This run uses the ASAP7 PDK with modified .lib files. The gates' delay, capacitance and power values were changed, so the results differ from those of the original ASAP7. The other PDK files (.lef, .gds, wire RC) are unchanged.

--- src/rtl/cordic_fix2float.sv ---
// Converts a signed Q2.30 CORDIC result to IEEE-754 single, normalising one bit per cycle.
// Define CORDIC_FIX2FLOAT_ROUND_EN for round-to-nearest-even; otherwise the low 8 bits are truncated.
module cordic_fix2float #(
    parameter int unsigned EXP_TOP = 128
) (
    input  logic        clk,
    input  logic        reset,
    input  logic        clk_en,
    input  logic        start,
    input  logic [31:0] dataa,
    output logic [31:0] result,
    output logic        done
);

    localparam logic [7:0] EXP_INIT = 8'(EXP_TOP);

    typedef enum logic [1:0] {
        IDLE = 2'd0,
        NORM = 2'd1,
        PACK = 2'd2
    } state_t;

    state_t      state, state_n;
    logic        sign, sign_n;
    logic        zero, zero_n;
    logic [31:0] mag, mag_n;
    logic [7:0]  exp, exp_n;
    logic [31:0] result_n;
    logic        done_n;
    logic [30:0] packed_bits;

`ifdef CORDIC_FIX2FLOAT_ROUND_EN
    logic round_inc;
    assign round_inc = mag[7] & ((|mag[6:0]) | mag[8]);
    // A mantissa carry ripples straight into the exponent field.
    assign packed_bits = {exp, mag[30:8]} + {30'd0, round_inc};
`else
    logic unused_low_bits;
    assign unused_low_bits = ^mag[7:0];
    assign packed_bits = {exp, mag[30:8]};
`endif

    always_comb begin
        state_n  = state;
        sign_n   = sign;
        zero_n   = zero;
        mag_n    = mag;
        exp_n    = exp;
        result_n = result;
        done_n   = 1'b0;
        case (state)
            IDLE: begin
                if (start) begin
                    state_n = NORM;
                    sign_n  = dataa[31];
                    mag_n   = dataa[31] ? (~dataa + 32'd1) : dataa;
                    exp_n   = EXP_INIT;
                    zero_n  = 1'b0;
                end
            end
            NORM: begin
                if (mag == '0) begin
                    zero_n  = 1'b1;
                    state_n = PACK;
                end else if (mag[31]) begin
                    state_n = PACK;
                end else begin
                    mag_n = {mag[30:0], 1'b0};
                    exp_n = exp - 8'd1;
                end
            end
            PACK: begin
                result_n = zero ? '0 : {sign, packed_bits};
                done_n   = 1'b1;
                state_n  = IDLE;
            end
            default: state_n = IDLE;
        endcase
    end

    always_ff @(posedge clk) begin
        if (reset) begin
            state  <= IDLE;
            sign   <= 1'b0;
            zero   <= 1'b0;
            mag    <= '0;
            exp    <= '0;
            result <= '0;
            done   <= 1'b0;
        end else if (clk_en) begin
            state  <= state_n;
            sign   <= sign_n;
            zero   <= zero_n;
            mag    <= mag_n;
            exp    <= exp_n;
            result <= result_n;
            done   <= done_n;
        end
    end

endmodule

--- config.mk ---
export PLATFORM = asap7
export DESIGN_NAME = cordic_fix2float
export DESIGN_NICKNAME = d
export VERILOG_FILES = /design/src/rtl/cordic_fix2float.sv
export SDC_FILE = /design/constraint.sdc
export NUM_CORES = 1
export LEC_CHECK = 0
export ABC_CLOCK_PERIOD_IN_PS = 410
export BUFFER_PORTS_ARGS = -buffer_cell BUFx2_ASAP7_75t_R
export CORE_UTILIZATION = 39
export CORNER = TC
export CTS_CLUSTER_DIAMETER = 40
export CTS_CLUSTER_SIZE = 12
export DETAILED_ROUTE_END_ITERATION = 10
export GPL_ROUTABILITY_DRIVEN = 0
export SETUP_SLACK_MARGIN = 5.0
export SYNTH_ARGS = -nofsm -noshare
export SYNTH_HDL_FRONTEND = slang
export SYNTH_SLANG_ARGS = --single-unit
export TC_NLDM_LIB_FILES = /design/modified/asap7sc7p5t_AO_RVT_TT_nldm_211120.lib /design/modified/asap7sc7p5t_INVBUF_RVT_TT_nldm_220122.lib /design/modified/asap7sc7p5t_OA_RVT_TT_nldm_211120.lib /design/modified/asap7sc7p5t_SIMPLE_RVT_TT_nldm_211120.lib /design/modified/asap7sc7p5t_SEQ_RVT_TT_nldm_220123.lib
--- constraint.sdc ---
# times in ps, capacitances in fF
create_clock -name clk -period 410 [get_ports clk]
set_input_delay 20.5 -clock clk [delete_from_list [all_inputs] [get_ports clk]]
set_output_delay 20.5 -clock clk [all_outputs]
set_load 0.5 [all_outputs]
--- asap7_excerpts/config.mk ---
# Some lines of asap7/config.mk
# A value set with ?= is a default, which the design's own settings replace.
export DONT_USE_CELLS          = *x1p*_ASAP7* *xp*_ASAP7*
export DONT_USE_CELLS          += SDF* ICG*
export MIN_ROUTING_LAYER       ?= M2
export MIN_CLK_ROUTING_LAYER   ?= M4
export MAX_ROUTING_LAYER       ?= M7
--- asap7_excerpts/tech.lef ---
# Some lines of asap7/lef/asap7_tech_1x_201209.lef
LAYER M1
  TYPE ROUTING ;
  DIRECTION VERTICAL ;
  PITCH 0.036 ;
  WIDTH 0.018 ;
END M1
LAYER M2
  TYPE ROUTING ;
  DIRECTION HORIZONTAL ;
  WIDTH 0.018 ;
  PITCH 0.045 0.036 ;
END M2
LAYER M3
  TYPE ROUTING ;
  DIRECTION VERTICAL ;
  PITCH 0.036 ;
  WIDTH 0.018 ;
END M3
LAYER M4
  TYPE ROUTING ;
  DIRECTION HORIZONTAL ;
  PITCH 0.048 ;
  WIDTH 0.024 ;
END M4
LAYER M5
  TYPE ROUTING ;
  DIRECTION VERTICAL ;
  PITCH 0.048 ;
  WIDTH 0.024 ;
END M5
LAYER M6
  TYPE ROUTING ;
  DIRECTION HORIZONTAL ;
  PITCH 0.064 ;
  WIDTH 0.032 ;
END M6
LAYER M7
  TYPE ROUTING ;
  DIRECTION VERTICAL ;
  PITCH 0.064 ;
  WIDTH 0.032 ;
  TYPE ROUTING ;
  DIRECTION VERTICAL ;
END M7
# Some lines of asap7/lef/asap7sc7p5t_28_R_1x_220121a.lef
SITE asap7sc7p5t
  CLASS CORE ;
  SIZE 0.054 BY 0.270 ;
END asap7sc7p5t
--- asap7_excerpts/setRC.tcl ---
# Some lines of asap7/setRC.tcl
# Resistance in kohm and capacitance in fF, per um of wire. Final timing uses extracted values instead.
set_layer_rc -layer M2 -resistance 4.62311E-02 -capacitance 1.84542E-01
set_layer_rc -layer M3 -resistance 3.63251E-02 -capacitance 1.53955E-01
set_layer_rc -layer M4 -resistance 2.03083E-02 -capacitance 1.89434E-01
set_layer_rc -layer M5 -resistance 1.93005E-02 -capacitance 1.71593E-01
set_layer_rc -layer M6 -resistance 1.18619E-02 -capacitance 1.76146E-01
set_layer_rc -layer M7 -resistance 1.25311E-02 -capacitance 1.47030E-01
set_wire_rc -signal -resistance 3.23151E-02 -capacitance 1.73323E-01
set_wire_rc -clock -resistance 5.13971E-02 -capacitance 1.44549E-01
--- asap7_excerpts/modified/cells.lib ---
/* modified .lib: these are not the original PDK's values */
/* Excerpt of the modified library that the flow read. Cells: for some kinds of gate, the type with
   the most instances after synthesis of the first run. It also covers part of the worst setup path
   after layout of the first run. Some of that path's arcs have their delay table, with only the
   index points near the path's slews and loads. Where several tables fit an arc's edges, the
   slowest sets its delay; tables that set no delay on this path are left out. The other tables are
   samples, cut to their first index points. Units and nominal conditions, the same in each file,
   are given once. Other cells, attributes and tables are omitted. */
/* /design/modified/asap7sc7p5t_AO_RVT_TT_nldm_211120.lib (modified) */
library (asap7sc7p5t_AO_RVT_TT_nldm_211120) {
  delay_model : table_lookup;
  capacitive_load_unit (1,ff);
  leakage_power_unit : "1pW";
  time_unit : "1ps";
  voltage_unit : "1V";
  nom_voltage : 0.7;
  lu_table_template (delay_template_7x7_x1) {
    variable_1 : input_net_transition;
    variable_2 : total_output_net_capacitance;
  }
  cell (AO21x1_ASAP7_75t_R) {
    area : 0.08748;
    leakage_power () {
      value : 64.3065;
    }
    pin (Y) {
      direction : output;
      function : "(A1 * A2) + (B)";
    }
    pin (A1) {
      direction : input;
      capacitance : 0.783995;
      rise_capacitance : 0.783995;
      fall_capacitance : 0.771945;
    }
    pin (A2) {
      direction : input;
      capacitance : 0.803728;
      rise_capacitance : 0.803728;
      fall_capacitance : 0.80315;
    }
    pin (B) {
      direction : input;
      capacitance : 0.804739;
      rise_capacitance : 0.795959;
      fall_capacitance : 0.804739;
    }
  }
  cell (AO21x2_ASAP7_75t_R) {
    area : 0.10206;
    pin (Y) {
      direction : output;
      function : "(A1 * A2) + (B)";
      timing () {
        related_pin : "A1";
        timing_sense : positive_unate;
        timing_type : combinational;
        cell_fall (delay_template_7x7_x1) {
          index_1 ("40, 80, 160");
          index_2 ("1.44, 2.88");
          values ( \
            "36.9239, 40.593", \
            "46.8081, 50.6679", \
            "60.3727, 64.5452" \
          );
        }
      }
    }
    pin (A1) {
      direction : input;
      capacitance : 0.784438;
      rise_capacitance : 0.784438;
      fall_capacitance : 0.77376;
    }
    pin (A2) {
      direction : input;
      capacitance : 0.806238;
      rise_capacitance : 0.806238;
      fall_capacitance : 0.805671;
    }
    pin (B) {
      direction : input;
      capacitance : 0.807149;
      rise_capacitance : 0.79694;
      fall_capacitance : 0.807149;
    }
  }
}
/* /design/modified/asap7sc7p5t_INVBUF_RVT_TT_nldm_220122.lib (modified) */
library (asap7sc7p5t_INVBUF_RVT_TT_nldm_211120) {
  lu_table_template (delay_template_7x7_x1) {
    variable_1 : input_net_transition;
    variable_2 : total_output_net_capacitance;
  }
  cell (BUFx2_ASAP7_75t_R) {
    area : 0.0729;
    leakage_power () {
      value : 76.3986;
    }
    pin (Y) {
      direction : output;
      function : "A";
    }
    pin (A) {
      direction : input;
      capacitance : 0.68922;
      rise_capacitance : 0.68922;
      fall_capacitance : 0.689157;
    }
  }
  cell (BUFx6f_ASAP7_75t_R) {
    area : 0.1458;
    pin (Y) {
      direction : output;
      function : "A";
      timing () {
        related_pin : "A";
        timing_sense : positive_unate;
        timing_type : combinational;
        cell_fall (delay_template_7x7_x1) {
          index_1 ("10, 20, 40");
          index_2 ("11.52, 23.04, 46.08, 92.16");
          values ( \
            "25.3629, 32.5549, 46.277, 73.3683", \
            "29.154, 36.3289, 50.0308, 77.07", \
            "35.8461, 43.0798, 56.7637, 83.9387" \
          );
        }
      }
    }
    pin (A) {
      direction : input;
      capacitance : 1.5517;
      rise_capacitance : 1.55018;
      fall_capacitance : 1.5517;
    }
  }
  cell (INVx1_ASAP7_75t_R) {
    area : 0.04374;
    leakage_power () {
      value : 33.7648;
    }
    pin (Y) {
      direction : output;
      function : "!A";
      timing () {
        related_pin : "A";
        timing_sense : negative_unate;
        timing_type : combinational;
        cell_rise (delay_template_7x7_x1) {
          index_1 ("5, 10, 20");
          index_2 ("0.72, 1.44, 2.88");
          values ( \
            "6.14736, 8.75871, 13.8622", \
            "7.74243, 10.3382, 15.4085", \
            "10.3179, 13.5891, 18.8365" \
          );
        }
      }
    }
    pin (A) {
      direction : input;
      capacitance : 0.681921;
      rise_capacitance : 0.681921;
      fall_capacitance : 0.681612;
    }
  }
}
/* /design/modified/asap7sc7p5t_OA_RVT_TT_nldm_211120.lib (modified) */
library (asap7sc7p5t_OA_RVT_TT_nldm_211120) {
  lu_table_template (delay_template_7x7_x1) {
    variable_1 : input_net_transition;
    variable_2 : total_output_net_capacitance;
  }
  power_lut_template (power_template_7x7_x1) {
    variable_1 : input_transition_time;
    variable_2 : total_output_net_capacitance;
  }
  cell (OA211x2_ASAP7_75t_R) {
    area : 0.11664;
    pin (Y) {
      direction : output;
      function : "(A1 * B * C) + (A2 * B * C)";
      timing () {
        related_pin : "C";
        timing_sense : positive_unate;
        timing_type : combinational;
        when : "(A1 * A2 * B)";
        cell_fall (delay_template_7x7_x1) {
          index_1 ("40, 80");
          index_2 ("1.44, 2.88, 5.76");
          values ( \
            "55.2491, 59.7647, 66.9237", \
            "71.1413, 75.7304, 82.9021" \
          );
        }
      }
    }
    pin (A1) {
      direction : input;
      capacitance : 0.683329;
      rise_capacitance : 0.676372;
      fall_capacitance : 0.683329;
    }
    pin (A2) {
      direction : input;
      capacitance : 0.723671;
      rise_capacitance : 0.723311;
      fall_capacitance : 0.723671;
    }
    pin (B) {
      direction : input;
      capacitance : 0.551337;
      rise_capacitance : 0.551337;
      fall_capacitance : 0.542569;
    }
    pin (C) {
      direction : input;
      capacitance : 0.566236;
      rise_capacitance : 0.566236;
      fall_capacitance : 0.554198;
    }
  }
  cell (OA21x2_ASAP7_75t_R) {
    area : 0.10206;
    leakage_power () {
      value : 126.254;
    }
    pin (Y) {
      direction : output;
      function : "(A1 * B) + (A2 * B)";
      internal_power () {
        related_pin : "B";
        when : "(!A1 * A2)";
        rise_power (power_template_7x7_x1) {
          index_1 ("5, 10");
          index_2 ("1.44, 2.88, 5.76");
          values ( \
            "0.221405, 0.232105, 0.24296", \
            "0.216685, 0.227062, 0.238195" \
          );
        }
      }
    }
    pin (A1) {
      direction : input;
      capacitance : 0.776558;
      rise_capacitance : 0.766003;
      fall_capacitance : 0.776558;
    }
    pin (A2) {
      direction : input;
      capacitance : 0.818847;
      rise_capacitance : 0.817494;
      fall_capacitance : 0.818847;
    }
    pin (B) {
      direction : input;
      capacitance : 0.801716;
      rise_capacitance : 0.801716;
      fall_capacitance : 0.791155;
    }
  }
}
/* /design/modified/asap7sc7p5t_SIMPLE_RVT_TT_nldm_211120.lib (modified) */
library (asap7sc7p5t_SIMPLE_RVT_TT_nldm_211120) {
  lu_table_template (delay_template_7x7_x1) {
    variable_1 : input_net_transition;
    variable_2 : total_output_net_capacitance;
  }
  power_lut_template (power_template_7x7_x1) {
    variable_1 : input_transition_time;
    variable_2 : total_output_net_capacitance;
  }
  cell (AND2x2_ASAP7_75t_R) {
    area : 0.08748;
    leakage_power () {
      value : 92.8673;
    }
    pin (Y) {
      direction : output;
      function : "(A * B)";
    }
    pin (A) {
      direction : input;
      capacitance : 0.63799;
      rise_capacitance : 0.63799;
      fall_capacitance : 0.620536;
    }
    pin (B) {
      direction : input;
      capacitance : 0.694745;
      rise_capacitance : 0.694353;
      fall_capacitance : 0.694745;
    }
  }
  cell (AND4x1_ASAP7_75t_R) {
    area : 0.10206;
    pin (Y) {
      direction : output;
      function : "(A * B * C * D)";
      timing () {
        related_pin : "B";
        timing_sense : positive_unate;
        timing_type : combinational;
        cell_rise (delay_template_7x7_x1) {
          index_1 ("20, 40, 80");
          index_2 ("0.72, 1.44, 2.88");
          values ( \
            "32.4957, 36.8065, 44.0572", \
            "37.0608, 41.4224, 48.5547", \
            "43.7228, 48.1872, 55.7027" \
          );
        }
      }
    }
    pin (A) {
      direction : input;
      capacitance : 0.784898;
      rise_capacitance : 0.783371;
      fall_capacitance : 0.784898;
    }
    pin (B) {
      direction : input;
      capacitance : 0.729328;
      rise_capacitance : 0.729328;
      fall_capacitance : 0.714343;
    }
    pin (C) {
      direction : input;
      capacitance : 0.725081;
      rise_capacitance : 0.725081;
      fall_capacitance : 0.707639;
    }
    pin (D) {
      direction : input;
      capacitance : 0.749468;
      rise_capacitance : 0.749468;
      fall_capacitance : 0.732339;
    }
  }
  cell (NAND2x1_ASAP7_75t_R) {
    area : 0.08748;
    leakage_power () {
      value : 56.566;
    }
    pin (Y) {
      direction : output;
      function : "(!A) + (!B)";
      timing () {
        related_pin : "B";
        timing_sense : negative_unate;
        timing_type : combinational;
        cell_fall (delay_template_7x7_x1) {
          index_1 ("10, 20, 40");
          index_2 ("0.72, 1.44");
          values ( \
            "8.14373, 10.2745", \
            "10.2158, 13.1088", \
            "12.9037, 16.8992" \
          );
        }
      }
    }
    pin (A) {
      direction : input;
      capacitance : 1.02979;
      rise_capacitance : 1.02979;
      fall_capacitance : 0.99213;
    }
    pin (B) {
      direction : input;
      capacitance : 1.02994;
      rise_capacitance : 1.0284;
      fall_capacitance : 1.02994;
    }
  }
  cell (NOR2x1_ASAP7_75t_R) {
    area : 0.08748;
    leakage_power () {
      value : 73.8565;
    }
    pin (Y) {
      direction : output;
      function : "(!A * !B)";
      timing () {
        related_pin : "A";
        timing_sense : negative_unate;
        timing_type : combinational;
        cell_rise (delay_template_7x7_x1) {
          index_1 ("5, 10, 20");
          index_2 ("0.72, 1.44");
          values ( \
            "9.30614, 12.1194", \
            "10.8138, 13.6492", \
            "13.2076, 16.3627" \
          );
        }
      }
    }
    pin (A) {
      direction : input;
      capacitance : 1.42193;
      rise_capacitance : 1.36852;
      fall_capacitance : 1.42193;
    }
    pin (B) {
      direction : input;
      capacitance : 1.4444;
      rise_capacitance : 1.4444;
      fall_capacitance : 1.44089;
    }
  }
  cell (OR3x1_ASAP7_75t_R) {
    area : 0.08748;
    leakage_power () {
      value : 99.7744;
    }
    pin (Y) {
      direction : output;
      function : "(A) + (B) + (C)";
      internal_power () {
        related_pin : "C";
        rise_power (power_template_7x7_x1) {
          index_1 ("5, 10");
          index_2 ("0.72, 1.44, 2.88");
          values ( \
            "0.10336, 0.107685, 0.111416", \
            "0.0995494, 0.103794, 0.108202" \
          );
        }
      }
    }
    pin (A) {
      direction : input;
      capacitance : 0.834028;
      rise_capacitance : 0.834028;
      fall_capacitance : 0.831071;
    }
    pin (B) {
      direction : input;
      capacitance : 0.779817;
      rise_capacitance : 0.763858;
      fall_capacitance : 0.779817;
    }
    pin (C) {
      direction : input;
      capacitance : 0.780221;
      rise_capacitance : 0.762772;
      fall_capacitance : 0.780221;
    }
  }
  cell (OR4x2_ASAP7_75t_R) {
    area : 0.11664;
    pin (Y) {
      direction : output;
      function : "(A) + (B) + (C) + (D)";
      timing () {
        related_pin : "B";
        timing_sense : positive_unate;
        timing_type : combinational;
        cell_fall (delay_template_7x7_x1) {
          index_1 ("10, 20");
          index_2 ("2.88, 5.76");
          values ( \
            "63.553, 73.1569", \
            "66.3408, 75.9712" \
          );
        }
      }
    }
    pin (A) {
      direction : input;
      capacitance : 0.837895;
      rise_capacitance : 0.837895;
      fall_capacitance : 0.836464;
    }
    pin (B) {
      direction : input;
      capacitance : 0.777724;
      rise_capacitance : 0.7612;
      fall_capacitance : 0.777724;
    }
    pin (C) {
      direction : input;
      capacitance : 0.773137;
      rise_capacitance : 0.757092;
      fall_capacitance : 0.773137;
    }
    pin (D) {
      direction : input;
      capacitance : 0.797691;
      rise_capacitance : 0.780343;
      fall_capacitance : 0.797691;
    }
  }
  cell (XNOR2x2_ASAP7_75t_R) {
    area : 0.16038;
    leakage_power () {
      value : 274.383;
    }
    pin (Y) {
      direction : output;
      function : "(A * B) + (!A * !B)";
      timing () {
        related_pin : "A";
        timing_sense : positive_unate;
        timing_type : combinational;
        when : "B";
        cell_rise (delay_template_7x7_x1) {
          index_1 ("5, 10, 20");
          index_2 ("1.44, 2.88, 5.76");
          values ( \
            "27.2598, 31.8603, 39.7608", \
            "28.6971, 33.297, 41.199", \
            "31.4956, 36.0803, 43.9529" \
          );
        }
      }
    }
    pin (A) {
      direction : input;
      capacitance : 1.25472;
      rise_capacitance : 1.24923;
      fall_capacitance : 1.25472;
    }
    pin (B) {
      direction : input;
      capacitance : 1.21305;
      rise_capacitance : 1.21305;
      fall_capacitance : 1.07814;
    }
  }
}
/* /design/modified/asap7sc7p5t_SEQ_RVT_TT_nldm_220123.lib (modified) */
library (asap7sc7p5t_SEQ_RVT_TT_nldm_220123) {
  lu_table_template (delay_template_7x7) {
    variable_1 : input_net_transition;
    variable_2 : total_output_net_capacitance;
  }
  power_lut_template (passive_power_template_7x1) {
    variable_1 : input_transition_time;
  }
  cell (DFFHQNx1_ASAP7_75t_R) {
    area : 0.2916;
    leakage_power () {
      value : 197.574;
    }
    pin (QN) {
      direction : output;
      function : "IQN";
      timing () {
        related_pin : "CLK";
        timing_sense : non_unate;
        timing_type : rising_edge;
        cell_rise (delay_template_7x7) {
          index_1 ("20, 40");
          index_2 ("1.44, 2.88, 5.76, 11.52");
          values ( \
            "66.3968, 75.6833, 91.2524, 118.905", \
            "72.7183, 82.0115, 97.5755, 125.244" \
          );
        }
      }
    }
    pin (CLK) {
      direction : input;
      capacitance : 0.66463;
      rise_capacitance : 0.664254;
      fall_capacitance : 0.66463;
      internal_power () {
        when : "(!D * !QN)";
        fall_power (passive_power_template_7x1) {
          index_1 ("5, 10");
          values ( \
            "0.602529, 0.598925" \
          );
        }
      }
    }
    pin (D) {
      direction : input;
      capacitance : 0.782351;
      rise_capacitance : 0.782351;
      fall_capacitance : 0.777988;
    }
    ff (IQN,IQNN) {
      clocked_on : "CLK";
      next_state : "!D";
    }
  }
}
Results with the modified .lib:
# After elaboration in Yosys (flattened, before gate mapping)
# Index checks and enable logic that the tools add are counted.
# word_totals
regBits	77
inputBits	36
wordCells	45
# op_classes
addsub	2
eq_ne	7
mux	18
n_bitwise	1
n_reduce_logical	9
# op_table
operator	n
$mux W32	5
$pmux W32 S2	1
$add A32 B1 Y32 const B	1
$logic_not A32 Y1	1
$not A32 Y32	1
$mux W8	3
$pmux W8 S2	1
$ne A2 B2 Y1 const B	4
$reduce_and A4 Y1	2
$sub A8 B1 Y8 const B	1
$mux W2	3
$reduce_and A3 Y1	2
$reduce_and A5 Y1	1
$pmux W2 S2	1
$mux W1	3
$ne A3 B3 Y1 const B	1
$eq A2 B1 Y1 const B	1
$eq A2 B2 Y1 const B	1
$logic_not A2 Y1	1
$pmux W1 S2	1
$reduce_and A2 Y1	1
$reduce_bool A2 Y1	1

# Depth between registers and ports, before layout
# Gate-level depths: netlist of the first run.
# logic_depth
ltp_word	5
mapped_depth	9
ltp_nobuf	6

# Least setup slack after synthesis of the first run
# OpenSTA, ideal clock, no wires.
# synth_path
path_type	register to register
from	register state[0]
to	register mag[3]
arrival_ps	371.1
setup_slack_ps	14.8
stages_incl_launch_ff	10
period_less_slack_ps	395.2
cell_sequence	DFFHQNx1 BUFx3 INVx1 OA211x2 BUFx2 AND2x2 AOI21x1 BUFx2 AO221x1 OA211x2
# synth_between
elab_chain_cells	3
# synth_rtl
element	line_no	text
from (decl)	23	state_t state, state_n;
from (signal assigned)	91	state <= state_n;
$eq A2 B1 Y1 / $logic_not A2 Y1 (equally long branches)	51	case (state)
$ne A2 B2 Y1 (no line) / $reduce_bool A2 Y1 (equally long branches)	n/a	
$reduce_and A5 Y1 (no line)	n/a	
to (signal assigned)	94	mag <= mag_n;
to (decl)	26	logic [31:0] mag, mag_n;
# Several ways; a longest one is shown, not always the timed one.
# A chain may end at the register's enable or synchronous reset.

# Final worst setup path of the first run
# layout_path
from	register mag[10]
to	register mag[28]
# layout_between
elab_chain_cells	3
# layout_rtl
element	line_no	text
$logic_not A32 Y1	62	if (mag == '0) begin
$ne A2 B2 Y1 (no line)	n/a	
$reduce_and A5 Y1 (no line)	n/a	
# Every way passes these cells.

# Use of the excerpt's cells after synthesis of the first run
# synth_cells_by_type
cell_type	n	area_um2
DFFHQNx1	77	22.453
INVx1	68	2.974
OA21x2	62	6.328
OR3x1	49	4.287
AND2x2	33	2.887
BUFx2	28	2.041
NOR2x1	27	2.362
AO21x1	22	1.925
OA211x2	17	1.983
NAND2x1	14	1.225
XNOR2x2	13	2.085
AND4x1	11	1.123
BUFx6f	3	0.437
OR4x2	3	0.350
other types (24)	124	15.367
all cells	551	67.826

# Cell delays on the worst setup path of the routed design of the first run
# Loads are pin plus wire capacitance. Wire resistance can move a delay away from a plain table lookup.
# layout_launch
path_type	register to register
launch_clock_arrival_ps	74.8
# layout_path_arcs
cell_type	pins	edge_in_out	wire_delay_in_ps	input_slew_ps	fanout	load_fF	arc_delay_ps	out_arrival_ps
DFFHQNx1	CLK->QN	rise->rise	0.0	34.1	4	3.52	83.4	158.2
AND4x1	B->Y	rise->rise	0.4	50.7	1	1.43	43.1	201.7
NAND2x1	B->Y	rise->fall	0.2	22.3	1	1.04	11.8	213.7
OR4x2	B->Y	fall->fall	0.2	13.4	4	5.13	71.7	285.5
AO21x2	A1->Y	fall->fall	0.6	41.3	2	2.69	40.3	326.5
BUFx6f	A->Y	fall->fall	0.2	17.1	30	38.23	37.3	363.9
OA211x2	C->Y	fall->fall	11.0	67.6	1	1.35	65.9	440.9
AOI211x1	B->Y	fall->rise	0.1	17.6	1	0.86	17.7	458.7
# layout_capture
arrival_ps	458.8
required_time_ps	465.6
setup_slack_ps	6.8

Results with the modified .lib:
==> impl_metrics.toml, run 1 <==
[route]
vias = 5147
wl_m2_um = 659
routed_wl_um = 1480
wl_m4_um = 136
vias_per_cell = 7.07
ant_nets = 0
wire_per_inst_um = 2.03
drt_iter0_drc = 95
dr.pass1.iters = 4
m3_length_um = 645
drc = 0

[placement]
dp_cells = 706
hpwl_um = 1110
pre_cts_slack_ps = 21.8
place_area_um2 = 74.7
portBuffers = 68

[sta]
fin_crit_ps = 403
worst_pin_slew_ps = 194
setup_viol = 0
rsz0062_at_grt = "false"
setup_ws_ps = 6.76
final.setup_skew_ps = 6.70
fin_tns_setup_ps = 0
slew_viol_final = 0
max_freq_ghz = 2.48
final_hold_viol_count = 0
timing.slew.headroom = 0.392
period_share = 0.984

[power_and_ir_drop]
p_per_area_nw_per_um2 = 8260
vdd_ir_drop_max_mv = 2.41
power_mw = 0.636
p_leak_nw = 51.2

[layout]
layout-area-overhead-vs-synth_pct = 13.5
diodes = 0
final_common_cell = "DFFHQNx1"
finalNetCount = 663
fillers = 922
drive_gt1_frac = 0.430
final_cell_mix = "DFFHQNx1 (77), BUFx2 (70), INVx1 (68), OA21x2 (62), OR3x1 (49)"
final_cells = 728
multi_input_area_um2 = 38.8
regArea_um2 = 22.5
finalInstanceArea_um2 = 77.0

[die]
core_um2 = 170
start_util = 0.399
die_w_um = 15.2
die_area_um2 = 231
num_rows = 48
io_pins = 69
die_h_um = 15.2

[synth]
netlist_top_cells_area = "DFFHQNx1 (33%), OA21x2 (9.3%), OR3x1 (6.3%)"
synthDistinctLibCells = 38
ys.flop_type = "DFFHQNx1"
mappedNetlistArea_um2 = 67.8
synthArstFlopShare = 0
synthCells = 551
avgSynthCellArea_um2 = 0.123
ys_warn_count = 1
syn_nets = 587
synth.top_cell.area_share = 0.331
synth-seq-area-share = 0.331
ys_ff_latch = 77
yosysTopAreaCell = "DFFHQNx1"

[clock_tree]
path_clk_slew_ps = 34
cts_root_buffer = "BUFx4"
clock_latency_ps = 76
clockBufferDepth = 2
numCtsBuffers = 9
cts_tree = "built"
clock_sinks = 77
h-tree-depth = 3

[global_route]
grt_pass1_wl_um = 2390
grt_max_degree = 39
grtUsageTotal = 0.0801
overflow = 0
grt_pass1_vias = 4817

[setup_path]
slowest_delay_ps = 83
cp_slowest_cell = "DFFHQNx1"
crit_required_ps = 466
crit_fanout = 30
crit_family = "simple AND/OR/NAND/NOR gates"
crit_arrival_ps = 459
crit_type = "flip-flop to flip-flop"
start_kind = "flip-flop"
crit_chain = "AND4x1 -> NAND2x1 -> OR4x2 -> AO21x2 -> BUFx6f -> OA211x2 -> AOI211x1"
crit_path_end_kind = "flip-flop"
path_buf_inv = 1

[outcome]
status = "completed"

[worst_hold_path]
hold_path.class = "primary input to flip-flop"

[run]
cap_violations = 0
[cells in the mapped netlist, types with 11 or more instances]
master / count
OR3x1: 49
DFFHQNx1: 77
XOR2x2: 11
AO21x1: 22
OA21x2: 62
OR4x1: 16
OA211x2: 17
AOI21x1: 19
AND4x1: 11
INVx1: 68
XNOR2x2: 13
AND2x2: 33
NAND2x1: 14
NOR2x1: 27
AND3x1: 23
BUFx2: 28
[timing repair]
action	4_1_cts	5_1_grt
resized for setup	0	1
endpoints found under the setup margin	0	3
hold buffers	2	0
endpoints found under the hold margin	4	0
setup buffers	0	4
[final cells by class]
class                      count  share of cell area
tap                           96              0.0364
timing repair buffer         103               0.106
clock buffer                   9              0.0119
multi-input combinational    368               0.505
clock inverter                 7              0.0104
inverter                      68              0.0387
sequential                    77               0.292
[tightest hold or removal path: stages]
cell and delay, ps:
BUFx2 17, OR5x1 34, AOI221x1 22
[through the flow]
step                      utilization  hold slack (ps)
after floorplan                     -             46.4
after detailed placement        0.439             76.0
final                           0.453             2.67
after global placement          0.439             75.4
after global routing            0.453             1.59
after CTS                       0.450             1.09
[routing by layer]
layer | GRT usage | vias up | part of all wire
M4 | 0.0235 | 38 | 0.092
M3 | 0.143 | 271 | 0.44
M7 | 0 | - | 0
M6 | 0 | 0 | 0
M5 | 0.0205 | 0 | 0.025
M2 | 0.205 | 2762 | 0.45
M1 | - | 2076 | -
[logic make-up after synthesis]
group | after synthesis | synth area share
AOI/OAI and AO/OA | 152 | 0.251
xor gates and xnor gates | 24 | 0.0567
buffers and inverters | 106 | 0.0967
DFF | 77 | 0.331
and+or+nand+nor | 192 | 0.264
[sequential cells by signal (all words and copies together) (netlist names)]
signal / flops
result: 32
zero: 1
done: 1
state: 2
mag: 32
sign: 1
exp: 8
[power by group]
part / internal [mW] / switching [mW]
logic: 0.0948 / 0.0921
clock network: 0.0693 / 0.106
registers: 0.257 / 0.0160
[final timing paths]
kind                            startpoint  endpoint  slack (ps)  depth (start not counted)
worst min-delay path             dataa[30]   mag[31]           3                          3
worst min register to register      mag[1]    mag[1]          77                          1
worst max-delay path               mag[10]   mag[28]           7                          7
worst max register to register     mag[10]   mag[28]           7                          7
Note: power is estimated with default switching activity, not from simulation.
==> inputs of run 2 (changes only) <==
==> constraint.sdc (replaced) <==
# times in ps, capacitances in fF
create_clock -name clk -period 410 [get_ports clk]
set_input_delay 0 -clock clk [delete_from_list [all_inputs] [get_ports clk]]
set_output_delay 0 -clock clk [all_outputs]
set_load 0.5 [all_outputs]
Results with the modified .lib:
==> run 2 against run 1 <==
Against the previous run: maximum frequency is 0.85% higher; sequential power about the same; clock skew fell by 0.26 ps; sequential share of layout area fell by 0.84 points.
==> impl_metrics.toml, run 2 (synthesis results as in run 1) <==
[setup_path]
cp_slowest_cell = "DFFHQNx1"
path_buf_inv = 1
crit_arrival_ps = 454
crit_chain = "AND4x1 -> NAND2x1 -> OR4x1 -> AO21x2 -> BUFx6f -> OA211x2 -> AOI211x1"
r2r-start = "mag[17]"
crit_required_ps = 464
crit_path_end_kind = "flip-flop"
slowest_delay_ps = 84
r2r_slack_ps = 10
reg2reg_depth = 7
reg2reg_to = "mag[28]"
crit_type = "flip-flop to flip-flop"
crit_fanout = 29
start_kind = "flip-flop"
crit_family = "compound AO/OA/AOI/OAI gates"

[sta]
hold_ws_ps = 1.70
max_freq_ghz = 2.50
slew_viol_final = 0
final_hold_viol_count = 0
fin_crit_ps = 400
rsz0062_at_grt = "false"
timing.slew.headroom = 0.369
setup_viol = 0
final.setup_skew_ps = 6.44
worst_pin_slew_ps = 202
period_share = 0.975
fin_tns_setup_ps = 0

[route]
routed_wl_um = 1520
vias = 5259
ant_nets = 0
drc = 0
drt_iter0_drc = 108
dr.pass1.iters = 4
vias_per_cell = 6.96
wire_per_inst_um = 2.01

[layout]
fillers = 880
finalNetCount = 691
final_cell_mix = "BUFx2 (95), DFFHQNx1 (77), INVx1 (69), OA21x2 (62), OR3x1 (49)"
regArea_um2 = 22.5
final_cells = 756
finalInstanceArea_um2 = 79.2
diodes = 0
multi_input_area_um2 = 38.8
drive_gt1_frac = 0.452
final_common_cell = "BUFx2"
largestRegisters = "mag: 32 flops, result: 32 flops, exp: 8 flops"
layout-area-overhead-vs-synth_pct = 16.8

[run]
cap_violations = 0

[die]
start_util = 0.399
core_um2 = 170
io_pins = 69
die_w_um = 15.2
num_rows = 48
die_h_um = 15.2
die_area_um2 = 231

[clock_tree]
clock_sinks = 77
cts_root_buffer = "BUFx4"
clockBufferDepth = 2
cts_tree = "built"
numCtsBuffers = 9
clock_latency_ps = 76
path_clk_slew_ps = 34
h-tree-depth = 3

[global_route]
grt_pass1_wl_um = 2440
grt_max_degree = 39
grtUsageTotal = 0.0818
overflow = 0
grt_pass1_vias = 4948

[worst_hold_path]
min_to = "mag[9]"
hold_path.class = "primary input to flip-flop"
hp-start = "dataa[9]"
hold_depth = 5

[power_and_ir_drop]
vdd_ir_drop_max_mv = 2.28
p_leak_nw = 52.4
p_per_area_nw_per_um2 = 8140

[placement]
dp_cells = 704
hpwl_um = 1110
portBuffers = 68
place_area_um2 = 74.5

[outcome]
status = "completed"
## run 2: metrics by stage
step | setup slack [ps] | total power [mW] | util
floorplan | 14.8 | 0.437 | -
global placement | 30.9 | 0.463 | 0.438
detailed placement | 29.9 | 0.465 | 0.438
CTS | 25.1 | 0.639 | 0.461
global route | 3.96 | 0.662 | 0.466
finish | 10.2 | 0.645 | 0.466
## run 2: repair_timing
action | CTS | global route
hold buffers | 26 | 1
gates resized for setup | 0 | 0
setup endpoints to repair | 0 | 3
hold endpoints to repair | 22 | 1
setup buffers | 0 | 9
## run 2: final cells by class
cell class / instances / area share
sequential: 77 / 0.283
multi-input combinational: 368 / 0.490
inverter: 68 / 0.0375
clock buffer: 9 / 0.0116
clock inverter: 7 / 0.0129
timing repair buffer: 131 / 0.129
tap: 96 / 0.0353
## run 2: power by group
part | switching [mW] | leakage, nW | internal [mW]
sequential | 0.0170 | 14.7 | 0.257
clock | 0.107 | 1.05 | 0.0700
combinational | 0.0928 | 36.6 | 0.101
## run 2: how the worst max path moves through the flow
stage | endpoint | slack [ps] | cells past startpoint | startpoint
after floorplan | mag[3] | 15 | 9 | state[0]
after global placement | mag[25] | 31 | 7 | dataa[10]
after detailed placement | mag[25] | 30 | 7 | dataa[10]
after CTS | mag[28] | 25 | 7 | mag[23]
after global routing | mag[28] | 4 | 7 | mag[13]
final | mag[28] | 10 | 7 | mag[17]
## run 2: tightest hold or removal path, delay by kind of cell
kind | cells | cell delay (ps)
buf+inv | 2 | 36
compound gates | 2 | 32
xor+xnor | 1 | 30
## run 2: per-layer routing
layer | part of all wire | vias to the layer above | wire, µm | GRT usage
M7 | 0 | - | 0 | 0
M6 | 0 | 0 | 0 | 0
M5 | 0.029 | 0 | 44 | 0.0255
M4 | 0.088 | 41 | 134 | 0.0176
M3 | 0.45 | 271 | 678 | 0.152
M2 | 0.44 | 2815 | 662 | 0.203
M1 | - | 2132 | - | -
